## src/rtl/uvmt_cv32e40x_pma_lookup_sequencer.sv

```systemverilog
// Drives one or two PMA model lookups per core request and merges the
// per-beat status into a single handshaked response with coverage counters.
module uvmt_cv32e40x_pma_lookup_sequencer #(
    parameter bit          IS_INSTR_SIDE = 1'b0,
    parameter int unsigned IDX_W         = 5,
    parameter int unsigned CNT_W         = 16
) (
    input  logic             clk,
    input  logic             rst_n,
    input  logic             req_valid_i,
    output logic             req_ready_o,
    input  logic [31:0]      req_addr_i,
    input  logic [1:0]       req_size_i,
    input  logic             req_load_i,
    input  logic             req_dbg_i,
    input  logic             req_pushpop_i,
    output logic             pma_valid_o,
    output logic [31:0]      pma_addr_o,
    output logic             pma_misaligned_o,
    output logic             pma_load_o,
    output logic             pma_dbg_o,
    output logic             pma_pushpop_o,
    input  logic             pma_allow_i,
    input  logic             pma_main_i,
    input  logic             pma_bufferable_i,
    input  logic [IDX_W-1:0] pma_match_idx_i,
    output logic             rsp_valid_o,
    input  logic             rsp_ready_i,
    output logic             rsp_allow_o,
    output logic             rsp_main_o,
    output logic             rsp_bufferable_o,
    output logic             rsp_split_o,
    output logic             rsp_fault_beat_o,
    output logic [IDX_W-1:0] rsp_idx0_o,
    output logic [IDX_W-1:0] rsp_idx1_o,
    output logic [CNT_W-1:0] lookup_cnt_o,
    output logic [CNT_W-1:0] fault_cnt_o
);

    typedef enum logic [1:0] {IDLE, BEAT0, BEAT1, RESP} state_t;

    state_t           state_q, state_d;
    logic [31:0]      addr_q;
    logic [1:0]       size_q;
    logic             load_q, dbg_q, pushpop_q;
    logic [2:0]       bytes, end_off;
    logic             split, misaligned;
    logic             allow_q, main_q, buf_q, split_q, fault_beat_q;
    logic [IDX_W-1:0] idx0_q, idx1_q;
    logic [CNT_W-1:0] lookup_cnt_q, fault_cnt_q;

    // Size 3 is folded into the word case for both length and alignment.
    always_comb begin
        case (size_q)
            2'd0:    bytes = 3'd1;
            2'd1:    bytes = 3'd2;
            default: bytes = 3'd4;
        endcase
        end_off    = {1'b0, addr_q[1:0]} + bytes;
        split      = end_off > 3'd4;
        misaligned = ((size_q == 2'd1) && addr_q[0]) ||
                     (size_q[1] && (addr_q[1:0] != 2'b00));
    end

    always_comb begin
        state_d          = state_q;
        req_ready_o      = 1'b0;
        pma_valid_o      = 1'b0;
        pma_addr_o       = '0;
        pma_misaligned_o = 1'b0;
        pma_load_o       = 1'b0;
        pma_dbg_o        = 1'b0;
        pma_pushpop_o    = 1'b0;
        rsp_valid_o      = 1'b0;
        case (state_q)
            IDLE: begin
                req_ready_o = 1'b1;
                if (req_valid_i) state_d = BEAT0;
            end
            BEAT0, BEAT1: begin
                pma_valid_o      = 1'b1;
                pma_load_o       = load_q & ~IS_INSTR_SIDE;
                pma_dbg_o        = dbg_q;
                pma_pushpop_o    = pushpop_q & ~IS_INSTR_SIDE;
                if (state_q == BEAT0) begin
                    pma_addr_o       = addr_q;
                    pma_misaligned_o = misaligned;
                    state_d          = (split && pma_allow_i) ? BEAT1 : RESP;
                end else begin
                    pma_addr_o       = {addr_q[31:2] + 30'd1, 2'b00};
                    pma_misaligned_o = 1'b1;
                    state_d          = RESP;
                end
            end
            RESP: begin
                rsp_valid_o = 1'b1;
                if (rsp_ready_i) state_d = IDLE;
            end
            default: state_d = IDLE;
        endcase
    end

    always_ff @(posedge clk or negedge rst_n) begin
        if (!rst_n) begin
            state_q      <= IDLE;
            addr_q       <= '0;
            size_q       <= '0;
            load_q       <= 1'b0;
            dbg_q        <= 1'b0;
            pushpop_q    <= 1'b0;
            allow_q      <= 1'b0;
            main_q       <= 1'b0;
            buf_q        <= 1'b0;
            split_q      <= 1'b0;
            fault_beat_q <= 1'b0;
            idx0_q       <= '0;
            idx1_q       <= '0;
            lookup_cnt_q <= '0;
            fault_cnt_q  <= '0;
        end else begin
            state_q <= state_d;
            if (state_q == IDLE && req_valid_i) begin
                addr_q    <= req_addr_i;
                size_q    <= req_size_i;
                load_q    <= req_load_i;
                dbg_q     <= req_dbg_i;
                pushpop_q <= req_pushpop_i;
            end
            if (state_q == BEAT0) begin
                allow_q      <= pma_allow_i;
                main_q       <= pma_main_i;
                buf_q        <= pma_bufferable_i;
                split_q      <= split;
                fault_beat_q <= 1'b0;
                idx0_q       <= pma_match_idx_i;
                idx1_q       <= '0;
            end
            // Beat 1 only runs after an allowed beat 0, so a deny here is the first fault.
            if (state_q == BEAT1) begin
                allow_q      <= allow_q & pma_allow_i;
                main_q       <= main_q & pma_main_i;
                buf_q        <= buf_q & pma_bufferable_i;
                fault_beat_q <= ~pma_allow_i;
                idx1_q       <= pma_match_idx_i;
            end
            if ((state_q == BEAT0 || state_q == BEAT1) && lookup_cnt_q != '1)
                lookup_cnt_q <= lookup_cnt_q + CNT_W'(1);
            if (state_q == RESP && rsp_ready_i && !allow_q && fault_cnt_q != '1)
                fault_cnt_q <= fault_cnt_q + CNT_W'(1);
        end
    end

    assign rsp_allow_o      = allow_q;
    assign rsp_main_o       = main_q;
    assign rsp_bufferable_o = buf_q;
    assign rsp_split_o      = split_q;
    assign rsp_fault_beat_o = fault_beat_q;
    assign rsp_idx0_o       = idx0_q;
    assign rsp_idx1_o       = idx1_q;
    assign lookup_cnt_o     = lookup_cnt_q;
    assign fault_cnt_o      = fault_cnt_q;

endmodule

```

## config.mk

```make
export PLATFORM = asap7
export DESIGN_NAME = uvmt_cv32e40x_pma_lookup_sequencer
export DESIGN_NICKNAME = d
export VERILOG_FILES = /design/src/rtl/uvmt_cv32e40x_pma_lookup_sequencer.sv
export SDC_FILE = /design/constraint.sdc
export NUM_CORES = 1
export LEC_CHECK = 0
export ABC_AREA = 1
export BUFFER_PORTS_ARGS = -buffer_cell BUFx2_ASAP7_75t_R
export CAP_MARGIN = 10
export CORE_AREA = 1.2 1.2 16.3 13.5
export CORNER = BC
export DETAILED_ROUTE_END_ITERATION = 7
export DIE_AREA = 0 0 17.5 14.7
export HOLD_SLACK_MARGIN = 8.0
export PLACE_DENSITY_LB_ADDON = 0.1
export SLEW_MARGIN = 20
export SYNTH_ARGS = -nofsm -noshare
export SYNTH_HDL_FRONTEND = slang
export SYNTH_SLANG_ARGS = --single-unit
export TNS_END_PERCENT = 20
```

## constraint.sdc

```tcl
# times in ps, capacitances in fF
create_clock -name clk -period 280 [get_ports clk]
set_input_delay 42 -clock clk [delete_from_list [all_inputs] [get_ports clk]]
set_output_delay 42 -clock clk [all_outputs]
set_load 0.5 [all_outputs]
```

; ---- Word level (Yosys, flattened, before mapping)
; Index checks and enable logic that the tools add are counted.
[word_totals]
register_bits = 86
in_bits = 49
output_inout_bits = 86
elab_cells = 75
[classes]
n_addsub = 4
order_cmp = 1
eq_ne = 8
n_mux = 26
n_bitwise = 4
n_reduce_logical = 17
[op_table]
columns = operator, count
row1 = $mux 32, 2
row2 = $add 16x1->16 const B, 2
row3 = $ne 16x16->1 const B, 2
row4 = $add 30x1->30 const B, 1
row5 = $mux 1, 18
row6 = $mux 5, 2
row7 = $logic_and 1x1->1, 8
row8 = $pmux 2 s3, 1
row9 = $pmux 3 s2, 1
row10 = $eq 2x1->1 const B, 2
row11 = $eq 2x2->1 const B, 2
row12 = $logic_not 2->1, 2
row13 = $mux 2, 2
row14 = $ne 2x2->1 const B, 2
row15 = $reduce_bool 2->1, 2
row16 = $add 2x3->3, 1
row17 = $and 1x1->1, 3
row18 = $gt 3x3->1 const B, 1
row19 = $logic_or 1x1->1, 2
row20 = $reduce_and 2->1, 1
row21 = $reduce_or 2->1, 1
row22 = $logic_not 1->1, 1
row23 = $not 1->1, 1

; ---- Depth between registers and ports, before layout
; Gate-level depths: netlist of run 1.
[depth]
depth_word = 8
depth_mapped = 10
ltp_nobuf = 9

; ---- Worst setup path after synthesis of run 1
; OpenSTA, ideal clock, no wires.
[synth_timing]
kind = flip-flop to output port
start = register state_q[0]
end = output port pma_addr_o[18]
t_arrival_ps = 184.3
required_time_ps = 238.0
setup_slack_ps = 53.7
path_stages_with_launch = 9
path_buffers = 2
path_cell_list = DFFASRHQNx1 INVx2 NOR2x1 NOR2x2 INVx2 BUFx6f BUFx3 OAI21x1 AOI21x1
[synth_via]
elab_chain_len = 3
word_cells_on_any_way = 5
classes_between = eq/ne (2) / mux (2) / reduce/logical (1)
[synth_rtl]
columns = item, line
row1 = from (decl), 42  ; state_t state_q, state_d;
row2 = from (signal assigned), 121  ; state_q <= state_d;
row3 = $eq 2x1->1 or $eq 2x2->1 (tied branches), "75, 85"
row4 = $mux 32 or $reduce_or 2->1 (tied branches), "85, 75"
row5 = $mux 32 *, 75  ; case (state_q)
row6 = to (decl), 18  ; output logic [31:0] pma_addr_o,
; Mark *: on every way between the ends. The rest lies on a longest branch, timed or not.

; ---- Worst setup path after layout of run 1
[layout_timing]
start = register addr_q[2]
end = output port pma_addr_o[28]
[layout_via]
elab_chain_len = 3
[layout_rtl]
columns = item, line
row1 = from (decl), 43  ; logic [31:0] addr_q;
row2 = from (signal assigned), 123  ; addr_q <= req_addr_i;
row3 = $add 30x1->30, 90  ; pma_addr_o = {addr_q[31:2] + 30'd1, 2'b00};
row4 = $mux 32, 85  ; if (state_q == BEAT0) begin
row5 = $mux 32, 75
; Every way passes these cells.

==> results of run 1 <==
## metrics by stage
step                std cells  power [W]  hold slack (ps)  instance area [um^2]
finish                    991    0.00275             7.65                   104
global route              991    0.00286             9.13                   104
CTS                       970    0.00269             10.6                   102
detailed placement        912    0.00236             42.7                  96.3
global placement          912    0.00235             42.0                  96.3
floorplan                 696    0.00197             25.1                  84.4
## worst max-delay path, delay by kind of cell, from the launching register on
family | cells | cell delay, ps
buffers and inverters | 1 | 13
and+or+nand+nor | 9 | 123
DFF | 1 | 47
## Yosys cell counts (3+ instances only)
cell type	instances	area, um^2
NAND2x2_ASAP7_75t_R	3	0.437
NOR3x1_ASAP7_75t_R	4	0.642
AOI21x1_ASAP7_75t_R	28	3.27
INVx1_ASAP7_75t_R	84	3.67
BUFx2_ASAP7_75t_R	15	1.09
BUFx6f_ASAP7_75t_R	4	0.583
AO21x1_ASAP7_75t_R	32	2.80
AND2x2_ASAP7_75t_R	20	1.75
NAND3x1_ASAP7_75t_R	6	0.962
OAI21x1_ASAP7_75t_R	28	3.27
AO22x1_ASAP7_75t_R	6	0.787
NOR2x2_ASAP7_75t_R	10	1.46
AND3x1_ASAP7_75t_R	40	3.50
NAND2x1_ASAP7_75t_R	95	8.31
NOR2x1_ASAP7_75t_R	83	7.26
DFFASRHQNx1_ASAP7_75t_R	86	32.6
OA21x2_ASAP7_75t_R	32	3.27
XOR2x2_ASAP7_75t_R	15	2.41
## sequential cells by signal, summed over array words and instances, names as in the netlist
name,count
state_q,2
addr_q,32
fault_cnt_o,16
rsp_idx0_o,5
rsp_fault_beat_o,1
size_q,2
rsp_allow_o,1
rsp_idx1_o,5
pushpop_q,1
lookup_cnt_o,16
dbg_q,1
load_q,1
rsp_main_o,1
rsp_split_o,1
rsp_bufferable_o,1
## routing by layer
layer / part of all wire (%) / wire (um) / global-route usage (%)
M5: 3.9 / 72 / 2.34
M2: 38 / 703 / 19.8
M4: 9.8 / 181 / 3.15
M6: 0 / 0 / 0
M7: 0 / 0 / 0
M3: 48 / 881 / 17.5
## worst paths after layout
check                                        start  slack (ps)  depth (start not counted)                      endpoint
hold / removal                               rst_n           8                          1     rsp_idx1_o[3]$_DFFE_PN0P_
setup reg to reg            state_q[0]$_DFFE_PN0P_          43                          6         pushpop_q$_DFFE_PN0P_
max in group asynchronous                    rst_n         198                          2  lookup_cnt_o[13]$_DFFE_PN0P_
hold reg to reg            rsp_allow_o$_DFFE_PN0P_          43                          1       rsp_allow_o$_DFFE_PN0P_
setup / recovery             addr_q[2]$_DFFE_PN0P_           4                         10                pma_addr_o[28]
min in group clk                    req_addr_i[22]          13                          3        addr_q[22]$_DFFE_PN0P_
## cell type report
type | count | area share, %
Inverter | 87 | 3.78
Timing Repair Buffer | 210 | 15.8
Clock inverter | 3 | 0.239
Multi-Input combinational cell | 417 | 41.4
Clock buffer | 12 | 1.19
Sequential cell | 86 | 31.4
Tap cell | 90 | 2.53
Tie cell | 86 | 3.63
## cells by family (layout without fill, tap and decap cells)
family	Yosys count	in the layout	synth area share [%]
other	1	86	0.0542
DFF	86	86	40.4
and+or+nand+nor	267	268	31.4
xor gates and xnor gates	17	17	3.40
AOI/OAI and AO/OA	132	132	17.7
buffers and inverters	108	312	7.09
## power by group through the flow
stage,registers [W],logic (W),clock network (W)
after floorplan,0.000860,0.00111,0
after global placement,0.000888,0.00146,0
after detailed placement,0.000892,0.00146,0
after CTS,0.000865,0.00155,0.000275
after global routing,0.000875,0.00170,0.000287
final,0.000862,0.00162,0.000269
## timing repair
item	in CTS	in global routing
resized for setup	7	12
cloned	0	1
endpoints found under the hold margin	36	0
setup buffers	12	20
endpoints found under the setup margin	28	22
hold buffers	31	0
pin swaps	3	15
==> impl_metrics.ini, run 1 <==
[timing]
worst_pin_slew_ps = 132
hold_viol_final = 0
clock-skew-final_ps = 3.09
clock_period_minus_worst_slack_ps = 276
worst_slew_margin_rel_pct = 58.9
clock.fmax_mhz = 3620
fin_ws_ps = 3.62
slew_viol_final = 0
setup_tns_ps = 0
rsz0062_at_grt = yes
report.final.setup_viol = 0
layout_worst_path_cycle_share_pct = 98.7

[synthesis]
yosys_register_bits = 86
avgSynthCellArea_um2 = 0.132
syn-cell-area_um2 = 80.6
synth-warning-count = 1
synth_seq_area_share_pct = 40.4
netlist_instances = 611
synth_ff_type = DFFASRHQNx1_ASAP7_75t_R
synth_cell_types = 33
synth-async-reset-ratio_pct = 100

[floorplanning]
ios = 135
die_h_um = 14.7
core-area_um2 = 182
die-area_um2 = 257
start_util_pct = 44.2
fp.dieW_um = 17.5
rows = 45

[drt]
wire_per_inst_um = 1.85
post_drt_via_cell_ratio = 6.24
drt_iter0_markers = 121
finalWirelength_um = 1840
antenna_left = 0
drc = 0
num_vias = 6186
first_pass_iters = 3

[critical_path]
crit_path_end_kind = output pin
timing.critical_path.cells = NOR2x1 > NAND2x1 > NOR2x2 > NAND2x2 > NOR2x2 > NAND2x2 > NOR2x1 > NOR2x1 > NOR2x1 > BUFx3
critPathKind = reg -> out
worst_ep_required_time_ps = 238
arrival_ps = 234
cp_common_cell = NOR2x1_ASAP7_75t_R
crit_path_max_incr_delay_ps = 47
crit_path_start_kind = flop
crit_fanout = 5
critical-path-slowest-cell = DFFASRHQNx1_ASAP7_75t_R

[finish]
nNetsFinal = 946
nFillCells = 1038
multi_input_area_um2 = 43.0
drive_gt1_share_pct = 36.4
layout.cells.most_common_list = BUFx2_ASAP7_75t_R (164), NAND2x1_ASAP7_75t_R (91), DFFASRHQNx1_ASAP7_75t_R (86), TIEHIx1_ASAP7_75t_R (86), INVx1_ASAP7_75t_R (82)
area_delta_synth_final_pct = 28.7
num_antenna_cells = 0
mostFrequentLayoutCell = BUFx2_ASAP7_75t_R
area.sequential_um2 = 32.6
layout.core_utilization_pct = 56.9

[power_and_ir_drop]
register_share_of_total_power_pct = 31.4
total_switching_power_w = 0.00117
internal-power_w = 0.00158
vdd_ir_drop_max_v = 0.00737
power_leakage_nw = 53.8
combinationalPowerShare_pct = 58.8
switching_share_pct = 42.4
power.density_nw_per_um2 = 26500
p_clk_share_pct = 9.8

[place]
port_buffers = 134
place.gp.congestion = 0.570
place_ws_ps = 28.7
dp_hpwl_um = 1400

[clocking]
cts_tree = built
cts.sinks = 86
clk_latency_ps = 49
inserted_clock_buffers = 9
cts_htree_levels = 3
clock_tree.buffer_depth = 2
clock_pin_slew_on_the_worst_setup_and_hold_paths_ps = 19
clock_tree.root_cell = BUFx4_ASAP7_75t_R

[outcome]
outcome = finished, final reports clean

[global_route]
wire_length_of_the_first_global_routing_pass_um = 2890
grt_max_degree = 34
vias_in_the_first_global_route = 5898
gr-usage-all-layers_pct = 8.77
grt_residual_overflow = 0

[job]
timing.max_cap.violations = 0

[min_path]
min-delay-path-class = in -> async
No activity file was read; power rests on OpenSTA's default activity.
==> run 2: changes to the inputs <==
--- a/config.mk
+++ b/config.mk
@@ -7,11 +7,10 @@
 export LEC_CHECK = 0
 export ABC_AREA = 1
 export BUFFER_PORTS_ARGS = -buffer_cell BUFx2_ASAP7_75t_R
-export CAP_MARGIN = 10
-export CORE_AREA = 1.2 1.2 16.3 13.5
+export CORE_AREA = 1.2 1.2 22.1 17.1
 export CORNER = BC
 export DETAILED_ROUTE_END_ITERATION = 7
-export DIE_AREA = 0 0 17.5 14.7
+export DIE_AREA = 0 0 23.3 18.3
 export HOLD_SLACK_MARGIN = 8.0
 export PLACE_DENSITY_LB_ADDON = 0.1
 export SLEW_MARGIN = 20
==> run 2 against run 1 <==
- largest cell class unchanged
- clock-buffer cell count is the same
- highest routed layer unchanged
- design area grew 1.2%
- sequential share of layout area shrank 0.39 points
- setup slack lost 1.3 ps
- via count shrank 1.7%
- sequential power is essentially flat
- flip-flop and latch count is the same
- routed wire length grew 14%
- largest power group unchanged
- fmax shrank 0.46%
- power grew 1.3%
==> impl_metrics.ini, run 2 (synthesized netlist as in run 1, its figures left out) <==
[drt]
post_drt_via_cell_ratio = 5.95
wl_m4_um = 148
finalWirelength_um = 2100
wl_m2_um = 910
num_vias = 6080
dr.max_layer_used = M5
first_pass_iters = 4
wl_m3_um = 948
wire_per_inst_um = 2.06
drt_iter0_markers = 89
drc = 0
antenna_left = 0

[clocking]
clock_tree.root_cell = BUFx4_ASAP7_75t_R
clock_tree.buffer_depth = 2
cts_tree = built
clk_latency_ps = 50
cts.sinks = 86
cts_htree_levels = 3
inserted_clock_buffers = 9
clock_pin_slew_on_the_worst_setup_and_hold_paths_ps = 20

[timing]
hold_viol_final = 0
report.final.setup_viol = 0
fin_ws_ps = 2.34
clock.fmax_mhz = 3600
worst_slew_margin_rel_pct = 62.6
clock-skew-final_ps = 3.65
worst_pin_slew_ps = 120
layout_worst_path_cycle_share_pct = 99.2
clock_period_minus_worst_slack_ps = 278
hold_ws_ps = 11.8
slew_viol_final = 0
rsz0062_at_grt = yes

[floorplanning]
die_h_um = 18.3
core-area_um2 = 326
fp.dieW_um = 23.3
start_util_pct = 24.7
rows = 58
die-area_um2 = 426
ios = 135

[critical_path]
critical-path-slowest-cell = DFFASRHQNx1_ASAP7_75t_R
crit_path_start_kind = flop
worst_r2r_path_depth = 7
critPathKind = reg -> out
crit_path_max_incr_delay_ps = 56
arrival_ps = 236
flop2flop_setup_slack_ps = 52
worst_ep_required_time_ps = 238
crit_path_end_kind = output pin
r2r-end = lookup_cnt_o[0]$_DFFE_PN0P_
worst_r2r_startpoint = state_q[1]$_DFFE_PN0P_
timing.critical_path.cells = BUFx3 > NOR2x1 > NOR2x2 > INVx5 > BUFx6f > AND2x2 > OA21x2 > BUFx2
crit_fanout = 12

[finish]
layout.cells.most_common_list = BUFx2_ASAP7_75t_R (165), NAND2x1_ASAP7_75t_R (90), DFFASRHQNx1_ASAP7_75t_R (86), TIEHIx1_ASAP7_75t_R (86), INVx1_ASAP7_75t_R (84)
largest_register_ff_count = 32
nNetsFinal = 949
final_cell_area_um2 = 105
area_delta_synth_final_pct = 30.3
num_antenna_cells = 0
finish.cell_count_without_fillers = 1021
top_reg_by_flops = addr_q
mostFrequentLayoutCell = BUFx2_ASAP7_75t_R
drive_gt1_share_pct = 36.6

[power_and_ir_drop]
total_power_w = 0.00278
power.density_nw_per_um2 = 26500
internal-power_w = 0.00160
vdd_ir_drop_max_v = 0.00614
p_clk_share_pct = 10.6
combinationalPowerShare_pct = 58.5
register_share_of_total_power_pct = 30.9
power_leakage_nw = 54.2
switching_share_pct = 42.4
total_switching_power_w = 0.00118

[outcome]
outcome = finished, final reports clean

[place]
place.gp.congestion = 0.538
place_ws_ps = 29.0
port_buffers = 134
dp_hpwl_um = 1640
dpl_cell_area_um2 = 97.9
placed_cells = 947

[global_route]
grt_max_degree = 32
gr-usage-all-layers_pct = 6.08
grt_residual_overflow = 0
vias_in_the_first_global_route = 5900
wire_length_of_the_first_global_routing_pass_um = 3230

[min_path]
min-delay-path-class = in -> async

[job]
timing.max_cap.violations = 0
## run 2: layer usage
layer | GRT usage, % | vias to the layer above
M4 | 2.26 | 96
M7 | 0 | -
M3 | 11.3 | 246
M6 | 0 | 0
M1 | - | 2416
M2 | 14.3 | 3322
M5 | 2.00 | 0
## run 2: timing repair
item	CTS	global route
resized for setup	20	5
gates cloned	0	0
hold buffers	34	1
pin swaps	12	11
endpoints found under the setup margin	24	20
endpoints found under the hold margin	39	1
setup buffers	15	8
## run 2: worst max-delay path: cells and delay by family (launching register included)
kind | cells | cell delay [ps]
buffers and inverters | 4 | 66
flip-flops | 1 | 56
AND/OR/NAND/NOR | 3 | 43
AO/OA/AOI/OAI | 1 | 17
## run 2: worst max path at each step
stage	start	end	slack, ps	cells after the start
after floorplan	state_q[0]$_DFFE_PN0P_	pma_addr_o[18]	54	8
after global placement	addr_q[6]$_DFFE_PN0P_	pma_addr_o[28]	31	10
after detailed placement	addr_q[6]$_DFFE_PN0P_	pma_addr_o[28]	29	10
after CTS	addr_q[7]$_DFFE_PN0P_	pma_addr_o[28]	-3	10
after global routing	addr_q[7]$_DFFE_PN0P_	pma_addr_o[28]	-10	10
final	state_q[1]$_DFFE_PN0P_	pma_addr_o[14]	2	8
## run 2: final cells by class
cell class / count / area, um^2
Timing Repair Buffer: 214 / 17.0
Tie cell: 86 / 3.76
Sequential cell: 86 / 32.6
Inverter: 87 / 3.91
Tap cell: 116 / 3.38
Multi-Input combinational cell: 416 / 42.7
Fill cell: 1708 / 221
Clock inverter: 4 / 0.350
Clock buffer: 12 / 1.34
## run 2: power by group through the flow
stage / Sequential (W) / Clock, W / Combinational, W
after floorplan: 0.000860 / 0 / 0.00111
after global placement: 0.000890 / 0 / 0.00152
after detailed placement: 0.000889 / 0 / 0.00151
after CTS: 0.000864 / 0.000308 / 0.00162
after global routing: 0.000875 / 0.000319 / 0.00173
final: 0.000860 / 0.000296 / 0.00163
## run 2: through the flow
step	TNS, ps	util, %
after global placement	0	30.0
after global routing	-106	32.2
after floorplan	0	-
after CTS	-12.4	31.9
after detailed placement	0	30.0
final	0	32.2
==> run 3: changes to the inputs <==
--- a/config.mk
+++ b/config.mk
@@ -13,6 +13,7 @@
 export DIE_AREA = 0 0 23.3 18.3
 export HOLD_SLACK_MARGIN = 8.0
 export PLACE_DENSITY_LB_ADDON = 0.1
+export RECOVER_POWER = 25
 export SLEW_MARGIN = 20
 export SYNTH_ARGS = -nofsm -noshare
 export SYNTH_HDL_FRONTEND = slang
==> run 3 against run 2 <==
- core utilization shrank 0.058 points
- global-route usage is the same
- final cell count unchanged
- critical path type unchanged
- largest cell class unchanged
- largest power group unchanged
- highest routed layer unchanged
==> impl_metrics.ini, run 3 (synthesized netlist as in run 1, its figures left out) <==
[finish]
mostFrequentLayoutCell = BUFx2_ASAP7_75t_R
finish.cell_count_without_fillers = 1021
largest_register_ff_count = 32
drive_gt1_share_pct = 36.6
area.sequential_um2 = 32.6
area_delta_synth_final_pct = 30.0
nFillCells = 1712
nNetsFinal = 949
num_antenna_cells = 0
layout.cells.most_common_list = BUFx2_ASAP7_75t_R (170), NAND2x1_ASAP7_75t_R (90), DFFASRHQNx1_ASAP7_75t_R (86), TIEHIx1_ASAP7_75t_R (86), INVx1_ASAP7_75t_R (84)
multi_input_area_um2 = 42.7
top_reg_by_flops = addr_q

[drt]
wl_m4_um = 151
num_vias = 6076
finalWirelength_um = 2100
drc = 0
drt_iter0_markers = 80
post_drt_via_cell_ratio = 5.95
wire_per_inst_um = 2.05
antenna_left = 0
wl_m3_um = 948
wl_m2_um = 907
first_pass_iters = 4

[global_route]
vias_in_the_first_global_route = 5900
grt_max_degree = 32
grt_residual_overflow = 0
gr-usage-all-layers_pct = 6.08
wire_length_of_the_first_global_routing_pass_um = 3230

[place]
port_buffers = 134
placed_cells = 947
place_ws_ps = 29.0
dp_hpwl_um = 1640
place.gp.congestion = 0.538

[power_and_ir_drop]
total_switching_power_w = 0.00118
switching_share_pct = 42.4
combinationalPowerShare_pct = 58.5
total_power_w = 0.00278
power_leakage_nw = 54.0
vdd_ir_drop_max_v = 0.00615
power.density_nw_per_um2 = 26500
p_clk_share_pct = 10.6
internal-power_w = 0.00160
register_share_of_total_power_pct = 30.9

[critical_path]
crit_fanout = 12
critical-path-slowest-cell = DFFASRHQNx1_ASAP7_75t_R
worst_r2r_startpoint = state_q[1]$_DFFE_PN0P_
arrival_ps = 235
crit_path_max_incr_delay_ps = 56
flop2flop_setup_slack_ps = 52
worst_r2r_path_depth = 7
worst_ep_required_time_ps = 238
crit_path_start_kind = flop
timing.critical_path.cells = BUFx3 > NOR2x1 > NOR2x2 > INVx5 > BUFx6f > AND2x2 > OA21x2 > BUFx2
critPathKind = reg -> out
crit_path_end_kind = output pin
r2r-end = lookup_cnt_o[0]$_DFFE_PN0P_

[timing]
report.final.setup_viol = 0
clock-skew-final_ps = 3.62
fin_ws_ps = 3.14
clock.fmax_mhz = 3610
worst_slew_margin_rel_pct = 64.2
setup_tns_ps = 0
slew_viol_final = 0
hold_ws_ps = 10.1
worst_pin_slew_ps = 115
clock_period_minus_worst_slack_ps = 277
hold_viol_final = 0
rsz0062_at_grt = yes
layout_worst_path_cycle_share_pct = 98.9

[min_path]
min-delay-path-class = in -> async

[floorplanning]
die_h_um = 18.3
core-area_um2 = 326
start_util_pct = 24.7
fp.dieW_um = 23.3
die-area_um2 = 426
ios = 135
rows = 58

[clocking]
cts_tree = built
inserted_clock_buffers = 9
clock_tree.buffer_depth = 2
cts.sinks = 86
clk_latency_ps = 50
clock_pin_slew_on_the_worst_setup_and_hold_paths_ps = 20
clock_tree.root_cell = BUFx4_ASAP7_75t_R
cts_htree_levels = 3

[job]
timing.max_cap.violations = 0

[outcome]
outcome = finished, final reports clean
run 3: worst max path at each step:
stage	depth (start not counted)	slack, ps	startpoint	end
after floorplan	8	54	state_q[0]$_DFFE_PN0P_	pma_addr_o[18]
after global placement	10	31	addr_q[6]$_DFFE_PN0P_	pma_addr_o[28]
after detailed placement	10	29	addr_q[6]$_DFFE_PN0P_	pma_addr_o[28]
after CTS	10	-3	addr_q[7]$_DFFE_PN0P_	pma_addr_o[28]
after global routing	10	-10	addr_q[7]$_DFFE_PN0P_	pma_addr_o[28]
final	8	3	state_q[1]$_DFFE_PN0P_	pma_addr_o[14]
run 3: through the flow:
step	instance area [um^2]	utilization, %
after floorplan	84.4	-
after global placement	97.9	30.0
after detailed placement	97.9	30.0
after CTS	104	31.9
after global routing	105	32.1
final	105	32.1
run 3: power by group through the flow:
stage                     Clock [W]  Combinational [W]  Sequential (W)
after detailed placement          0            0.00151        0.000889
after global routing       0.000319            0.00173        0.000875
after CTS                  0.000308            0.00162        0.000864
after floorplan                   0            0.00111        0.000860
after global placement            0            0.00152        0.000890
final                      0.000296            0.00163        0.000860
run 3: cell type report:
cell class | count | area share (%)
sequential | 86 | 31.1
multi-input combinational | 416 | 40.8
clock inverter | 4 | 0.334
inverter | 87 | 3.73
tie | 86 | 3.59
timing repair buffer | 214 | 16.0
tap | 116 | 3.23
clock buffer | 12 | 1.28
run 3: worst max-delay path: cells and delay by family (launching register included):
kind,cells,cell delay [ps]
buf+inv,4,66
flops,1,56
simple gates,3,43
compound gates,1,16
run 3: per-layer routing:
layer / global-route usage [%] / part of all wire (%)
M2: 14.3 / 43
M3: 11.3 / 45
M4: 2.26 / 7.2
M5: 2.00 / 4.3
M6: 0 / 0
M7: 0 / 0
run 3: timing repair:
| action | 4_1_cts | 5_1_grt |
|---|---|---|
| setup buffers | 15 | 8 |
| resized for setup | 20 | 5 |
| cloned | 0 | 0 |
| endpoints found under the setup margin | 24 | 20 |
| hold buffers | 34 | 1 |
| pin swaps | 12 | 11 |
| endpoints found under the hold margin | 39 | 1 |
